`src/rtl/alu_pkg.sv`:
```
// Shared ALU definitions: opcodes, status-bit positions, default width and the
// state encoding of the requester arbiter that fronts the ALU.
package alu_pkg;

  localparam int ALU_WIDTH = 32;
  localparam int OPC_W     = 3;

  // Codes 5..7 are reserved; they reach the ALU untouched and yield zero.
  typedef enum logic [OPC_W-1:0] {
    OP_ADD = 3'd0,
    OP_SUB = 3'd1,
    OP_AND = 3'd2,
    OP_OR  = 3'd3,
    OP_SLT = 3'd4
  } alu_op_t;

  localparam int STAT_N = 3;
  localparam int STAT_Z = 2;
  localparam int STAT_C = 1;
  localparam int STAT_V = 0;

  typedef enum logic [1:0] {
    ST_IDLE = 2'd0,
    ST_EXEC = 2'd1,
    ST_RESP = 2'd2
  } arb_state_t;

endpackage

```
`src/rtl/alu_arbiter_if.sv`:
```
// Request/response bundle between NUM_REQ requesters (master) and the shared
// ALU arbiter (slave).
interface alu_arbiter_if import alu_pkg::*; #(
  parameter int NUM_REQ = 2,
  parameter int WIDTH   = ALU_WIDTH
);

  logic [NUM_REQ-1:0]                 req_valid;
  logic [NUM_REQ-1:0]                 req_ready;
  logic [NUM_REQ-1:0][WIDTH-1:0]      req_a;
  logic [NUM_REQ-1:0][WIDTH-1:0]      req_b;
  logic [NUM_REQ-1:0][OPC_W-1:0]      req_opcode;
  logic [NUM_REQ-1:0]                 rsp_valid;
  logic [NUM_REQ-1:0]                 rsp_ready;
  logic [WIDTH-1:0]                   rsp_result;
  logic [3:0]                         rsp_status;
  logic                               busy;

  modport master (
    output req_valid, req_a, req_b, req_opcode, rsp_ready,
    input  req_ready, rsp_valid, rsp_result, rsp_status, busy
  );

  modport slave (
    input  req_valid, req_a, req_b, req_opcode, rsp_ready,
    output req_ready, rsp_valid, rsp_result, rsp_status, busy
  );

endinterface

```
`src/rtl/ALU.sv`:
```
// Combinational ALU: ADD/SUB/AND/OR/SLT with {N,Z,C,V} status.
// C is carry-out for ADD and borrow for SUB; logic ops and SLT clear C and V.
module ALU import alu_pkg::*; #(
  parameter int WIDTH = ALU_WIDTH
) (
  input  logic [WIDTH-1:0] i_a,
  input  logic [WIDTH-1:0] i_b,
  input  logic [OPC_W-1:0] i_opcode,
  output logic [WIDTH-1:0] o_result,
  output logic [3:0]       o_status
);

  logic [WIDTH:0] w_ext;
  logic           w_c;
  logic           w_v;

  always_comb begin
    w_ext    = '0;
    o_result = '0;
    w_c      = 1'b0;
    w_v      = 1'b0;
    case (i_opcode)
      OP_ADD: begin
        w_ext    = {1'b0, i_a} + {1'b0, i_b};
        o_result = w_ext[WIDTH-1:0];
        w_c      = w_ext[WIDTH];
        w_v      = (i_a[WIDTH-1] == i_b[WIDTH-1]) && (o_result[WIDTH-1] != i_a[WIDTH-1]);
      end
      OP_SUB: begin
        w_ext    = {1'b0, i_a} - {1'b0, i_b};
        o_result = w_ext[WIDTH-1:0];
        w_c      = w_ext[WIDTH];
        w_v      = (i_a[WIDTH-1] != i_b[WIDTH-1]) && (o_result[WIDTH-1] != i_a[WIDTH-1]);
      end
      OP_AND:  o_result = i_a & i_b;
      OP_OR:   o_result = i_a | i_b;
      OP_SLT:  o_result = {{(WIDTH-1){1'b0}}, ($signed(i_a) < $signed(i_b))};
      default: o_result = '0;
    endcase
  end

  always_comb begin
    o_status         = '0;
    o_status[STAT_N] = o_result[WIDTH-1];
    o_status[STAT_Z] = (o_result == '0);
    o_status[STAT_C] = w_c;
    o_status[STAT_V] = w_v;
  end

endmodule

```
`src/rtl/rr_picker.sv`:
```
// Round-robin selector: first asserted request searching upward from
// i_last+1 (modulo NUM_REQ). Purely combinational, reusable for any shared unit.
module rr_picker #(
  parameter int NUM_REQ = 2,
  parameter int IDX_W   = $clog2(NUM_REQ)
) (
  input  logic [NUM_REQ-1:0] i_req,
  input  logic [IDX_W-1:0]   i_last,
  output logic [IDX_W-1:0]   o_grant,
  output logic               o_found
);

  logic [IDX_W-1:0] w_idx;

  // Walk from the farthest candidate to the nearest so the nearest hit wins.
  always_comb begin
    o_grant = '0;
    o_found = 1'b0;
    w_idx   = '0;
    for (int k = NUM_REQ; k >= 1; k--) begin
      w_idx = IDX_W'((int'(i_last) + k) % NUM_REQ);
      if (i_req[w_idx]) begin
        o_grant = w_idx;
        o_found = 1'b1;
      end
    end
  end

endmodule

```
`src/rtl/alu_arbiter.sv`:
```
// Shares one ALU between NUM_REQ requesters: round-robin grant in IDLE,
// registered operands in EXEC, registered result held in RESP until accepted.
module alu_arbiter import alu_pkg::*; #(
  parameter int NUM_REQ = 2,
  parameter int WIDTH   = ALU_WIDTH
) (
  input  logic         clk,
  input  logic         rstn,
  alu_arbiter_if.slave bus
);

  localparam int IDX_W = $clog2(NUM_REQ);

  arb_state_t         r_state;
  logic [IDX_W-1:0]   r_last;
  logic [IDX_W-1:0]   r_grant;
  logic [WIDTH-1:0]   r_a;
  logic [WIDTH-1:0]   r_b;
  logic [OPC_W-1:0]   r_op;
  logic [WIDTH-1:0]   r_result;
  logic [3:0]         r_status;
  logic [NUM_REQ-1:0] r_rsp_valid;
  logic               r_busy;

  logic [IDX_W-1:0]   w_pick;
  logic               w_found;
  logic               w_hs;
  logic [WIDTH-1:0]   w_alu_result;
  logic [3:0]         w_alu_status;

  rr_picker #(
    .NUM_REQ (NUM_REQ),
    .IDX_W   (IDX_W)
  ) u_picker (
    .i_req   (bus.req_valid),
    .i_last  (r_last),
    .o_grant (w_pick),
    .o_found (w_found)
  );

  // The picker only reports a hit on an asserted valid, so ready implies handshake.
  assign w_hs = rstn && (r_state == ST_IDLE) && w_found;

  always_comb begin
    bus.req_ready = '0;
    if (w_hs) bus.req_ready[w_pick] = 1'b1;
  end

  ALU #(
    .WIDTH    (WIDTH)
  ) u_alu (
    .i_a      (r_a),
    .i_b      (r_b),
    .i_opcode (r_op),
    .o_result (w_alu_result),
    .o_status (w_alu_status)
  );

  // Operand capture: data only, no reset needed.
  always_ff @(posedge clk) begin
    if (w_hs) begin
      r_a  <= bus.req_a[w_pick];
      r_b  <= bus.req_b[w_pick];
      r_op <= bus.req_opcode[w_pick];
    end
  end

  always_ff @(posedge clk or negedge rstn) begin
    if (!rstn) begin
      r_state     <= ST_IDLE;
      r_last      <= IDX_W'(NUM_REQ - 1);
      r_grant     <= '0;
      r_result    <= '0;
      r_status    <= '0;
      r_rsp_valid <= '0;
      r_busy      <= 1'b0;
    end else begin
      case (r_state)
        ST_IDLE: begin
          if (w_found) begin
            r_grant <= w_pick;
            r_busy  <= 1'b1;
            r_state <= ST_EXEC;
          end
        end
        ST_EXEC: begin
          r_result    <= w_alu_result;
          r_status    <= w_alu_status;
          r_rsp_valid <= NUM_REQ'(1) << r_grant;
          r_state     <= ST_RESP;
        end
        ST_RESP: begin
          if (bus.rsp_ready[r_grant]) begin
            r_rsp_valid <= '0;
            r_last      <= r_grant;
            r_busy      <= 1'b0;
            r_state     <= ST_IDLE;
          end
        end
        default: begin
          r_rsp_valid <= '0;
          r_busy      <= 1'b0;
          r_state     <= ST_IDLE;
        end
      endcase
    end
  end

  assign bus.rsp_valid  = r_rsp_valid;
  assign bus.rsp_result = r_result;
  assign bus.rsp_status = r_status;
  assign bus.busy       = r_busy;

endmodule

```
`src/flat_wrapper.sv`:
```
// flat-port wrapper written by rule: the top's interface ports become plain ports
module alu_arbiter_flat import alu_pkg::*;
#(
  parameter int NUM_REQ = 2,
  parameter int WIDTH   = ALU_WIDTH
)
  (clk, rstn, bus_req_valid, bus_req_a, bus_req_b, bus_req_opcode, bus_rsp_ready, bus_req_ready, bus_rsp_valid, bus_rsp_result, bus_rsp_status, bus_busy);
  alu_arbiter_if #(.NUM_REQ(NUM_REQ), .WIDTH(WIDTH)) bus_i ();
  input  logic clk;
  input  logic rstn;
  input wire logic [$bits(bus_i.req_valid)-1:0] bus_req_valid;
  input wire logic [$bits(bus_i.req_a)-1:0] bus_req_a;
  input wire logic [$bits(bus_i.req_b)-1:0] bus_req_b;
  input wire logic [$bits(bus_i.req_opcode)-1:0] bus_req_opcode;
  input wire logic [$bits(bus_i.rsp_ready)-1:0] bus_rsp_ready;
  output wire logic [$bits(bus_i.req_ready)-1:0] bus_req_ready;
  output wire logic [$bits(bus_i.rsp_valid)-1:0] bus_rsp_valid;
  output wire logic [$bits(bus_i.rsp_result)-1:0] bus_rsp_result;
  output wire logic [$bits(bus_i.rsp_status)-1:0] bus_rsp_status;
  output wire logic [$bits(bus_i.busy)-1:0] bus_busy;
  assign bus_i.req_valid = bus_req_valid;
  assign bus_i.req_a = bus_req_a;
  assign bus_i.req_b = bus_req_b;
  assign bus_i.req_opcode = bus_req_opcode;
  assign bus_i.rsp_ready = bus_rsp_ready;
  assign bus_req_ready = bus_i.req_ready;
  assign bus_rsp_valid = bus_i.rsp_valid;
  assign bus_rsp_result = bus_i.rsp_result;
  assign bus_rsp_status = bus_i.rsp_status;
  assign bus_busy = bus_i.busy;
  alu_arbiter #(.NUM_REQ(NUM_REQ), .WIDTH(WIDTH)) u_core (.clk(clk), .rstn(rstn), .bus(bus_i));
endmodule
```
`config.mk`:
```
export PLATFORM = ihp-sg13g2
export DESIGN_NAME = alu_arbiter_flat
export DESIGN_NICKNAME = d
export VERILOG_FILES = /design/src/rtl/alu_pkg.sv /design/src/rtl/alu_arbiter_if.sv /design/src/rtl/ALU.sv /design/src/rtl/rr_picker.sv /design/src/rtl/alu_arbiter.sv /design/src/flat_wrapper.sv
export SDC_FILE = /design/constraint.sdc
export NUM_CORES = 1
export LEC_CHECK = 0
export BUFFER_PORTS_ARGS = -buffer_cell sg13g2_buf_1
export CAP_MARGIN = 20
export CORE_MARGIN = 30
export CORE_UTILIZATION = 55
export CTS_CLUSTER_SIZE = 6
export DETAILED_ROUTE_END_ITERATION = 10
export GPL_TIMING_DRIVEN = 0
export PLACE_DENSITY = 0.78
export SETUP_SLACK_MARGIN = 0.4
export SKIP_CTS_REPAIR_TIMING = 1
export SYNTH_ARGS = -nofsm -noshare
export SYNTH_HDL_FRONTEND = slang
export SYNTH_SLANG_ARGS = --single-unit
```
`constraint.sdc`:
```
create_clock -name clk -period 6.2 [get_ports clk]
set_input_delay 1.55 -clock clk [delete_from_list [all_inputs] [get_ports clk]]
set_output_delay 1.55 -clock clk [all_outputs]
set_load 0.005 [all_outputs]
```
`ihp-sg13g2_excerpts/config.mk`:
```
# From ihp-sg13g2/config.mk (excerpt)
# A value set with ?= is a default, which the design's own settings replace.
export DONT_USE_CELLS += \
sg13g2_lgcp_1 \
sg13g2_sighold \
sg13g2_slgcp_1 \
sg13g2_dfrbp_2
export CORE_MARGIN ?= 17.5
export PLACE_DENSITY ?= 0.65
export MIN_ROUTING_LAYER    ?= Metal2
export MAX_ROUTING_LAYER    ?= Metal5
```
`ihp-sg13g2_excerpts/tech.lef`:
```
# From ihp-sg13g2/lef/sg13g2_tech.lef (excerpt)
LAYER Metal1
  TYPE ROUTING ;
  DIRECTION HORIZONTAL ;
  PITCH 0.42 ;
  WIDTH 0.16 ;
END Metal1
LAYER Metal2
  TYPE ROUTING ;
  DIRECTION VERTICAL ;
  PITCH 0.48 ;
  WIDTH 0.20 ;
END Metal2
LAYER Metal3
  TYPE ROUTING ;
  DIRECTION HORIZONTAL ;
  PITCH 0.42 ;
  WIDTH 0.20 ;
END Metal3
LAYER Metal4
  TYPE ROUTING ;
  DIRECTION VERTICAL ;
  PITCH 0.48 ;
  WIDTH 0.20 ;
END Metal4
LAYER Metal5
  TYPE ROUTING ;
  DIRECTION HORIZONTAL ;
  PITCH 0.42 ;
  WIDTH 0.20 ;
END Metal5
# From ihp-sg13g2/lef/sg13g2_stdcell.lef (excerpt)
SITE CoreSite
  CLASS CORE ;
  SIZE 0.48 BY 3.78 ;
END CoreSite
```
`ihp-sg13g2_excerpts/setRC.tcl`:
```
# From ihp-sg13g2/setRC.tcl (excerpt)
# Resistance in kohm and capacitance in pF, per um of wire. Final timing uses extracted values instead.
set_layer_rc -layer Metal2 -resistance 2.53519E-03 -capacitance 1.69121E-04
set_layer_rc -layer Metal3 -resistance 1.54329E-03 -capacitance 1.82832E-04
set_layer_rc -layer Metal4 -resistance 6.31424E-04 -capacitance 1.66454E-04
set_layer_rc -layer Metal5 -resistance 6.84051E-04 -capacitance 8.57431E-05
set_wire_rc -signal -resistance 2.07259E-03 -capacitance 1.73072E-04
set_wire_rc -clock -resistance 2.48603E-03 -capacitance 1.44812E-04
```
`ihp-sg13g2_excerpts/cells.lib`:
```
/* Excerpt of the cell library that the flow read, with its values unchanged. Cells: for some kinds
   of gate, the type with the most instances after synthesis. It also covers part of the worst setup
   path after synthesis. Some of that path's arcs have their delay table, with only the index points
   near the path's slews and loads. Other cells, attributes and tables are omitted. */
/* ihp-sg13g2/lib/sg13g2_stdcell_typ_1p20V_25C.lib */
library (sg13g2_stdcell_typ_1p20V_25C) {
  delay_model : table_lookup;
  capacitive_load_unit (1,pf);
  leakage_power_unit : "1pW";
  time_unit : "1ns";
  voltage_unit : "1V";
  nom_temperature : 25;
  nom_voltage : 1.2;
  operating_conditions (sg13g2_stdcell_typ_1p20V_25C) {
    process : 1;
    temperature : 25;
    voltage : 1.2;
  }
  lu_table_template (TIMING_DELAY_7x7ds1) {
    variable_1 : input_net_transition;
    variable_2 : total_output_net_capacitance;
  }
  cell (sg13g2_a21oi_1) {
    area : 9.072;
    pin (Y) {
      direction : "output";
      function : "!((A1*A2)+B1)";
      timing () {
        related_pin : "A2";
        timing_sense : negative_unate;
        timing_type : combinational;
        cell_rise (TIMING_DELAY_7x7ds1) {
          index_1 ("0.0186, 0.0966");
          index_2 ("0.001, 0.0234");
          values ( \
            "0.0549455, 0.186451", \
            "0.0831245, 0.219637" \
          );
        }
      }
    }
    pin (A1) {
      direction : "input";
      capacitance : 0.00301392;
    }
    pin (A2) {
      direction : "input";
      capacitance : 0.00304949;
    }
    pin (B1) {
      direction : "input";
      capacitance : 0.00287829;
    }
  }
  cell (sg13g2_a22oi_1) {
    area : 10.8486;
    cell_leakage_power : 138.865;
    pin (Y) {
      direction : "output";
      function : "!((A1*A2)+(B1*B2))";
    }
    pin (A1) {
      direction : "input";
      capacitance : 0.00310361;
    }
    pin (A2) {
      direction : "input";
      capacitance : 0.00309569;
    }
    pin (B1) {
      direction : "input";
      capacitance : 0.00303787;
    }
    pin (B2) {
      direction : "input";
      capacitance : 0.00301539;
    }
  }
  cell (sg13g2_buf_1) {
    area : 7.2576;
    cell_leakage_power : 110.317;
    pin (X) {
      direction : "output";
      function : "A";
      timing () {
        related_pin : "A";
        timing_sense : positive_unate;
        timing_type : combinational;
        cell_rise (TIMING_DELAY_7x7ds1) {
          index_1 ("0.0186, 0.0966");
          index_2 ("0.001, 0.0234, 0.039");
          values ( \
            "0.0497009, 0.115315, 0.158891", \
            "0.0829743, 0.149228, 0.192875" \
          );
        }
      }
    }
    pin (A) {
      direction : "input";
      capacitance : 0.00226339;
    }
  }
  cell (sg13g2_dfrbpq_1) {
    area : 48.9888;
    cell_leakage_power : 510.516;
    pin (Q) {
      direction : "output";
      function : "IQ";
    }
    pin (CLK) {
      direction : "input";
      capacitance : 0.00276968;
    }
    pin (D) {
      direction : "input";
      capacitance : 0.00141962;
    }
    pin (RESET_B) {
      direction : "input";
      capacitance : 0.00508666;
    }
    ff (IQ,IQN) {
      clear : "RESET_B'";
      clocked_on : "CLK";
      next_state : "D";
    }
  }
  cell (sg13g2_nand2_1) {
    area : 7.2576;
    cell_leakage_power : 81.2456;
    pin (Y) {
      direction : "output";
      function : "!(A*B)";
      timing () {
        related_pin : "B";
        timing_sense : negative_unate;
        timing_type : combinational;
        cell_fall (TIMING_DELAY_7x7ds1) {
          index_1 ("0.0186, 0.0966");
          index_2 ("0.001, 0.0234");
          values ( \
            "0.0350609, 0.128175", \
            "0.0596944, 0.16506" \
          );
        }
      }
    }
    pin (A) {
      direction : "input";
      capacitance : 0.00288593;
    }
    pin (B) {
      direction : "input";
      capacitance : 0.00297812;
    }
  }
  cell (sg13g2_nor2b_1) {
    area : 9.072;
    pin (Y) {
      direction : "output";
      function : "!(A+!B_N)";
      timing () {
        related_pin : "A";
        timing_sense : negative_unate;
        timing_type : combinational;
        cell_rise (TIMING_DELAY_7x7ds1) {
          index_1 ("0.0186, 0.0966, 0.174");
          index_2 ("0.001, 0.0234, 0.039");
          values ( \
            "0.035322, 0.168088, 0.258256", \
            "0.0582541, 0.20336, 0.293643", \
            "0.0706163, 0.236802, 0.328509" \
          );
        }
      }
    }
    pin (A) {
      direction : "input";
      capacitance : 0.00292348;
    }
    pin (B_N) {
      direction : "input";
      capacitance : 0.00226593;
    }
  }
  cell (sg13g2_o21ai_1) {
    area : 9.072;
    cell_leakage_power : 126.64;
    pin (Y) {
      direction : "output";
      function : "!((A1+A2)*B1)";
    }
    pin (A1) {
      direction : "input";
      capacitance : 0.00337155;
    }
    pin (A2) {
      direction : "input";
      capacitance : 0.0033406;
    }
    pin (B1) {
      direction : "input";
      capacitance : 0.00320963;
    }
  }
}
```
# Word level (Yosys, flattened, before mapping)
# Index checks and enable logic that the tools add are counted.
# classes
bitwise	4
shifts	1
muxes	29
eq_ne	12
add_sub_neg	4
order_cmp	6
n_reduce_logical	13
# op_table
operator	count
one-hot mux 32 bit (5 select lines)	1
2-to-1 mux 32 bit	4
adder 32 x 32 -> 33 bit	1
subtractor 32 x 32 -> 33 bit	1
AND 32 bit	1
logical NOT 32 bit	1
< comparator 32 bit	1
OR 32 bit	1
2-to-1 mux 1 bit	13
one-hot mux 2 bit (3 select lines)	2
< comparator 1 x 2 -> 1 bit (second input constant)	4
AND reduction 2 bit	4
equality test 3 x 2 -> 1 bit (second input constant)	2
2-to-1 mux 2 bit	3
2-to-1 mux 3 bit	2
logical AND 1 bit	5
inequality test 2 x 1 -> 1 bit (second input constant)	2
one-hot mux 1 bit (2 select lines)	2
equality test 3 x 1 -> 1 bit (second input constant)	1
equality test 3 bit (second input constant)	1
logical NOT 3 bit	1
inequality test 1 bit	3
one-hot mux 1 bit (3 select lines)	1
AND reduction 3 bit	1
other kinds (9)	11
# totals
input_bits	140
wordCells	79
regBits	110

# Logic depth before layout (Yosys ltp)
# depth
word_depth	10
ltp_mapped	21
mapped_depth_nobuf	17

# Cells and area by module
# From an unflattened synthesis, not the netlist that was laid out.
# hier_totals
hier_cells	1205
hier_area_um2	17640.2
# modules_own_cells
mod	area_each_um2	instances	cells_per_inst
alu_arbiter	9164.5	1	329
ALU	8452.1	1	873
rr_picker	23.6	1	3

# Least setup slack after synthesis
# No wires, ideal clock.
# synth_path
path_kind	input to output
start	in bus_req_valid[0]
end	out bus_req_ready[0]
path_stages	7
arrival_time_ns	2.136
slack_ns	2.514
n_path_buf	3
cell_sequence	inv_1 a21oi_1 nand2_1 buf_1 nor2b_1 buf_1 buf_1
# synth_via
elab_chain_cells	9
elab_cells_between_ends	15
# synth_lines
element	line	rtl
start: declaration	flat_wrapper.sv:11	input wire logic [$bits(bus_i.req_valid)-1:0] bus_req_valid;
2-to-1 mux 1 bit (implied by the code) (2 in series)	rr_picker.sv:22	if (i_req[w_idx]) begin
2-to-1 mux 1 bit (2 in series)	rr_picker.sv:22	
< comparator 1 x 2 -> 1 bit (implied by the code) / greater-or-equal comparator 1 bit (equally long branches)	alu_arbiter.sv:46	if (w_hs) bus.req_ready[w_pick] = 1'b1;
logical AND 1 bit (implied by the code)	alu_arbiter.sv:46	
2-to-1 mux 1 bit (implied by the code)	alu_arbiter.sv:46	
demux 1 bit (select 1 bit)	alu_arbiter.sv:46	
2-to-1 mux 2 bit (*)	alu_arbiter.sv:46	
end: declaration	flat_wrapper.sv:16	output wire logic [$bits(bus_i.req_ready)-1:0] bus_req_ready;
# Mark *: on every way between the ends. The rest lies on a longest branch, timed or not. The select of a mux whose other input is x is not followed.

# Worst setup path in the final report
# layout_path
start	in rstn
end	out bus_req_ready[0]
# layout_via
elab_chain_cells	3
# layout_lines
element	line	rtl
start: declaration	flat_wrapper.sv:10	input logic rstn;
logical AND 1 bit (2 in series)	alu_arbiter.sv:42	assign w_hs = rstn && (r_state == ST_IDLE) && w_found;
2-to-1 mux 2 bit	alu_arbiter.sv:46	
# No other way between the ends.

# Cells and area after synthesis, for the excerpt's cell types
# synth_cells_by_type
cell_type	count	total_area_um2
nand2_1	249	1807.1
o21ai_1	134	1215.6
dfrbpq_1	109	5339.8
a22oi_1	93	1008.9
buf_1	92	667.7
a21oi_1	89	807.4
nor2b_1	29	263.1
other types (32)	548	6154.4
all cells	1343	17264.1

# Slew, load and delay along the worst setup path after synthesis
# No wires, ideal clock.
# synth_launch
path_kind	input to output
port_arrival_ns	1.5500
# synth_arcs
cell_type	pins	edge_in_out	input_slew_ns	fanout	output_load_pF	arc_delay_ns
inv_1	A->Y	rise->fall	0.0000	3	0.0094	0.0325
a21oi_1	A2->Y	fall->rise	0.0313	3	0.0080	0.1011
nand2_1	B->Y	rise->fall	0.0965	1	0.0022	0.0655
buf_1	A->X	fall->fall	0.0344	5	0.0118	0.0860
nor2b_1	A->Y	fall->rise	0.0462	1	0.0023	0.0513
buf_1	A->X	rise->rise	0.0436	5	0.0115	0.0911
buf_1	A->X	rise->rise	0.0570	10	0.0329	0.1584
# synth_capture
arrival_time_ns	2.1360
required_ns	4.6500
slack_ns	2.5140

==> flow_summary.yaml <==
timing:
  postLayoutSetupSlackWorst_ns: 1.83
  rsz0062_at_grt: "false"
  max_fanout_violation_count: 1
  fin_crit_sh_pct: 70.5
  timing_max_transition_violations_final: 0
  fmax_mhz: 229
  fin_clk_skew_ns: 0.00358
  worst_slew_pin_slew_ns: 0.421
  final.setup.tns_ns: 0
  hold_viol_final: 0
  finalCriticalPeriod_ns: 4.37
  setup_viol: 0
  relSlewSlack_pct: 83.2
yosys:
  synthesized_netlist_cell_count: 1343
  mappedNetlistArea_um2: 17300
  yosys.cell_types.count: 39
  synth.yosys.seq_area_share_pct: 30.9
  synthXorXnorAreaFrac_pct: 4.12
  synth_comb_area_leader: "simple AND/OR/NAND/NOR gates"
  synth_compound_gate_area_share_pct: 23.6
  avgSynthCellArea_um2: 12.9
  dominantRegCellSynth: "dfrbpq_1"
  yosys_warnings: 1
  ys_seq_elements: 109
  yosys-mux-area-fraction_pct: 2.52
  synthSimpleGateAreaFrac_pct: 27.6
clock_tree:
  h-tree-depth: 4
  clock-root-buffer: "buf_8"
  cts_made_buffers: 17
  clk_latency_ns: 0.31
  cts_tree: "done"
  cts_buffer_depth: 2
  clkTransAtPathRegs_ns: 0.03
  cts.sinks: 109
layout:
  antenna-diode-count: 0
  drive_gt1_share_pct: 4.39
  num-nets-final: 1847
  finalCoreUtilization_pct: 66.9
  finish.cell_count_without_fillers: 1708
  commonest_cells_after_routing_fill_and_taps_aside: "371 x buf_1, 249 x nand2_1, 134 x o21ai_1"
  flow.area_growth_from_synthesis_pct: 18.9
  final_common_cell: "buf_1"
critical_path:
  critPathKind: "in2out"
  critical_path_arrival_ns: 2.82
  worst_ep_required_time_ns: 4.65
  critPathMostFrequentCell: "buf_1"
  end_of_the_worst_register_to_register_path: "u_core.bus.rsp_status[2]"
  regToRegStartpoint: "u_core.r_a[4]"
  rrSetupSlack_ns: 2.65
  critical_path.slowest_cell: "buf_1"
  worstSetupStartpointType: "input pin"
  path_cells: "buf_1, buf_1, buf_1, nand2_1, buf_1, nor2b_1, buf_1, buf_1, buf_1"
  critical_path.max_stage_delay_ns: 0.27
  r2r_cells: 20
  critPathCaptureType: "output pin"
  timing.critical_path.fanout_max: 8
placement:
  placedCellCount: 1688
  port-buffer-count: 180
  place_worst_setup_slack_ns: 1.81
  detailedPlacementHpwl_mm: 41.3
  place.gp.congestion: 0.561
die:
  floorplan.die.height_um: 237
  floorplan.die.width_um: 237
  tap-cell-count: 0
  ios: 181
  row_count: 46
  initial_core_util_pct: 56.2
  floorplan.core_area_um2: 30700
  die_area_um2: 56300
detailed_routing:
  wl_metal4_mm: 3.40
  drt-total-wl_mm: 50.4
  drt_iter0_markers: 808
  detail_route.wl_per_cell_um: 29.5
  detailroute.via_count: 11100
  first_pass_iters: 5
  wire_length_on_metal2_mm: 23.6
  wl_metal3_mm: 23.4
  drt-vias-per-instance: 6.47
  detail_route.drc_violations: 0
  drtAntennaViolNets: 0
worst_hold_path:
  hold-path-cell-count: 2
  min-delay-start: "u_core.bus.rsp_result[12]"
  holdCritPathClass: "reg2reg"
  worst_hold_path.endpoint: "u_core.bus.rsp_result[12]"
power_and_ir_drop:
  power_leakage_nw: 735
  peakVddDrop_mv: 4.88
  powerDensity_nw_per_um2: 267
  total_power_mw: 5.48
global_routing:
  grt-ovfl-total: 0
  grt_usage_pct: 11.8
  grt_start_max_net_pins: 17
  grt_antenna_before_repair: 0
  first_global_vias: 10600
  grt_first_pass_wirelength_mm: 75.0
status:
  violated_checks: "fanout limit"
  outcome: "finished, violations left"
run:
  maxcap_viol_count: 0
-- flip-flops by register name, indices dropped and copies added, names as in the netlist, 2 cells and up --
signal	flops
u_core.bus.rsp_result	32
u_core.bus.rsp_valid	2
u_core.r_op	3
u_core.bus.rsp_status	3
u_core.r_state	2
u_core.r_a	32
u_core.r_b	32
-- synth_stat cells (11+ instances only) --
cell type	n	area (µm²)
nor2b_1	29	263
nand4_1	16	174
buf_8	27	637
nand2b_1	33	299
a22oi_1	93	1010
a21oi_1	89	807
nor3_1	37	336
xor2_1	20	290
o21ai_1	134	1220
dfrbpq_1	109	5340
a21o_1	37	470
nand2_1	249	1810
inv_1	58	316
nand3_1	28	254
mux2_1	24	435
and2_1	26	236
buf_1	92	668
buf_4	11	160
nor4_1	17	185
xnor2_1	29	421
nor2_1	92	668
a221oi_1	36	523
or2_1	11	99.8
-- per-stage QoR --
step	instance area (µm²)	hold slack, ns
after global routing	20500	0.298
after global placement	19100	0.270
after CTS	20500	0.285
final	20500	0.283
after detailed placement	19800	0.276
after floorplan	17700	0.270
-- cell type report --
| cell class | instances | area [µm²] |
|---|---|---|
| Fill cell | 1682 | 10200 |
| Multi-Input combinational cell | 1036 | 9990 |
| Sequential cell | 109 | 5340 |
| Timing Repair Buffer | 279 | 2020 |
| Buffer | 137 | 1600 |
| Clock buffer | 17 | 749 |
| Tie cell | 67 | 486 |
| Inverter | 60 | 330 |
| Clock inverter | 3 | 16.3 |
-- routing by layer --
| metal | vias up | share of wire (%) | GRT usage, % |
|---|---|---|---|
| Metal1 | 5405 | - | - |
| Metal2 | 5087 | 47 | 28.5 |
| Metal3 | 557 | 46 | 19.5 |
| Metal4 | 8 | 6.7 | 0.378 |
| Metal5 | - | 0.083 | 0 |
-- worst max-delay path by stage --
stage / start / end / slack, ns / cells past startpoint
2_1_floorplan: bus_req_valid[0] / bus_req_ready[0] / 2.51 / 7
3_3_place_gp: rstn / bus_req_ready[0] / 1.22 / 7
3_5_place_dp: rstn / bus_req_ready[0] / 1.81 / 9
4_1_cts: rstn / bus_req_ready[0] / 1.81 / 9
5_1_grt: rstn / bus_req_ready[0] / 1.71 / 9
6_report: rstn / bus_req_ready[0] / 1.83 / 9
-- report_power, final --
| group | total [mW] | switching, mW | internal [mW] |
|---|---|---|---|
| registers | 1.49 | 0.101 | 1.39 |
| logic | 3.39 | 2.00 | 1.39 |
| clock network | 0.599 | 0.211 | 0.388 |
| total | 5.48 | 2.31 | 3.17 |
-- critical path, delay by kind of cell --
family,cells,cell delay [ns]
AND/OR/NAND/NOR,2,0.17
buffers and inverters,7,1.11
-- logic make-up (layout without fill, tap and decap cells) --
| family | Yosys count | after routing |
|---|---|---|
| XOR/XNOR | 49 | 49 |
| flip-flops | 109 | 109 |
| AO/OA/AOI/OAI | 392 | 392 |
| buffers and inverters | 197 | 496 |
| multiplexers | 24 | 24 |
| other | 1 | 67 |
| AND/OR/NAND/NOR | 571 | 571 |
No activity file was read; power rests on OpenSTA's default activity.
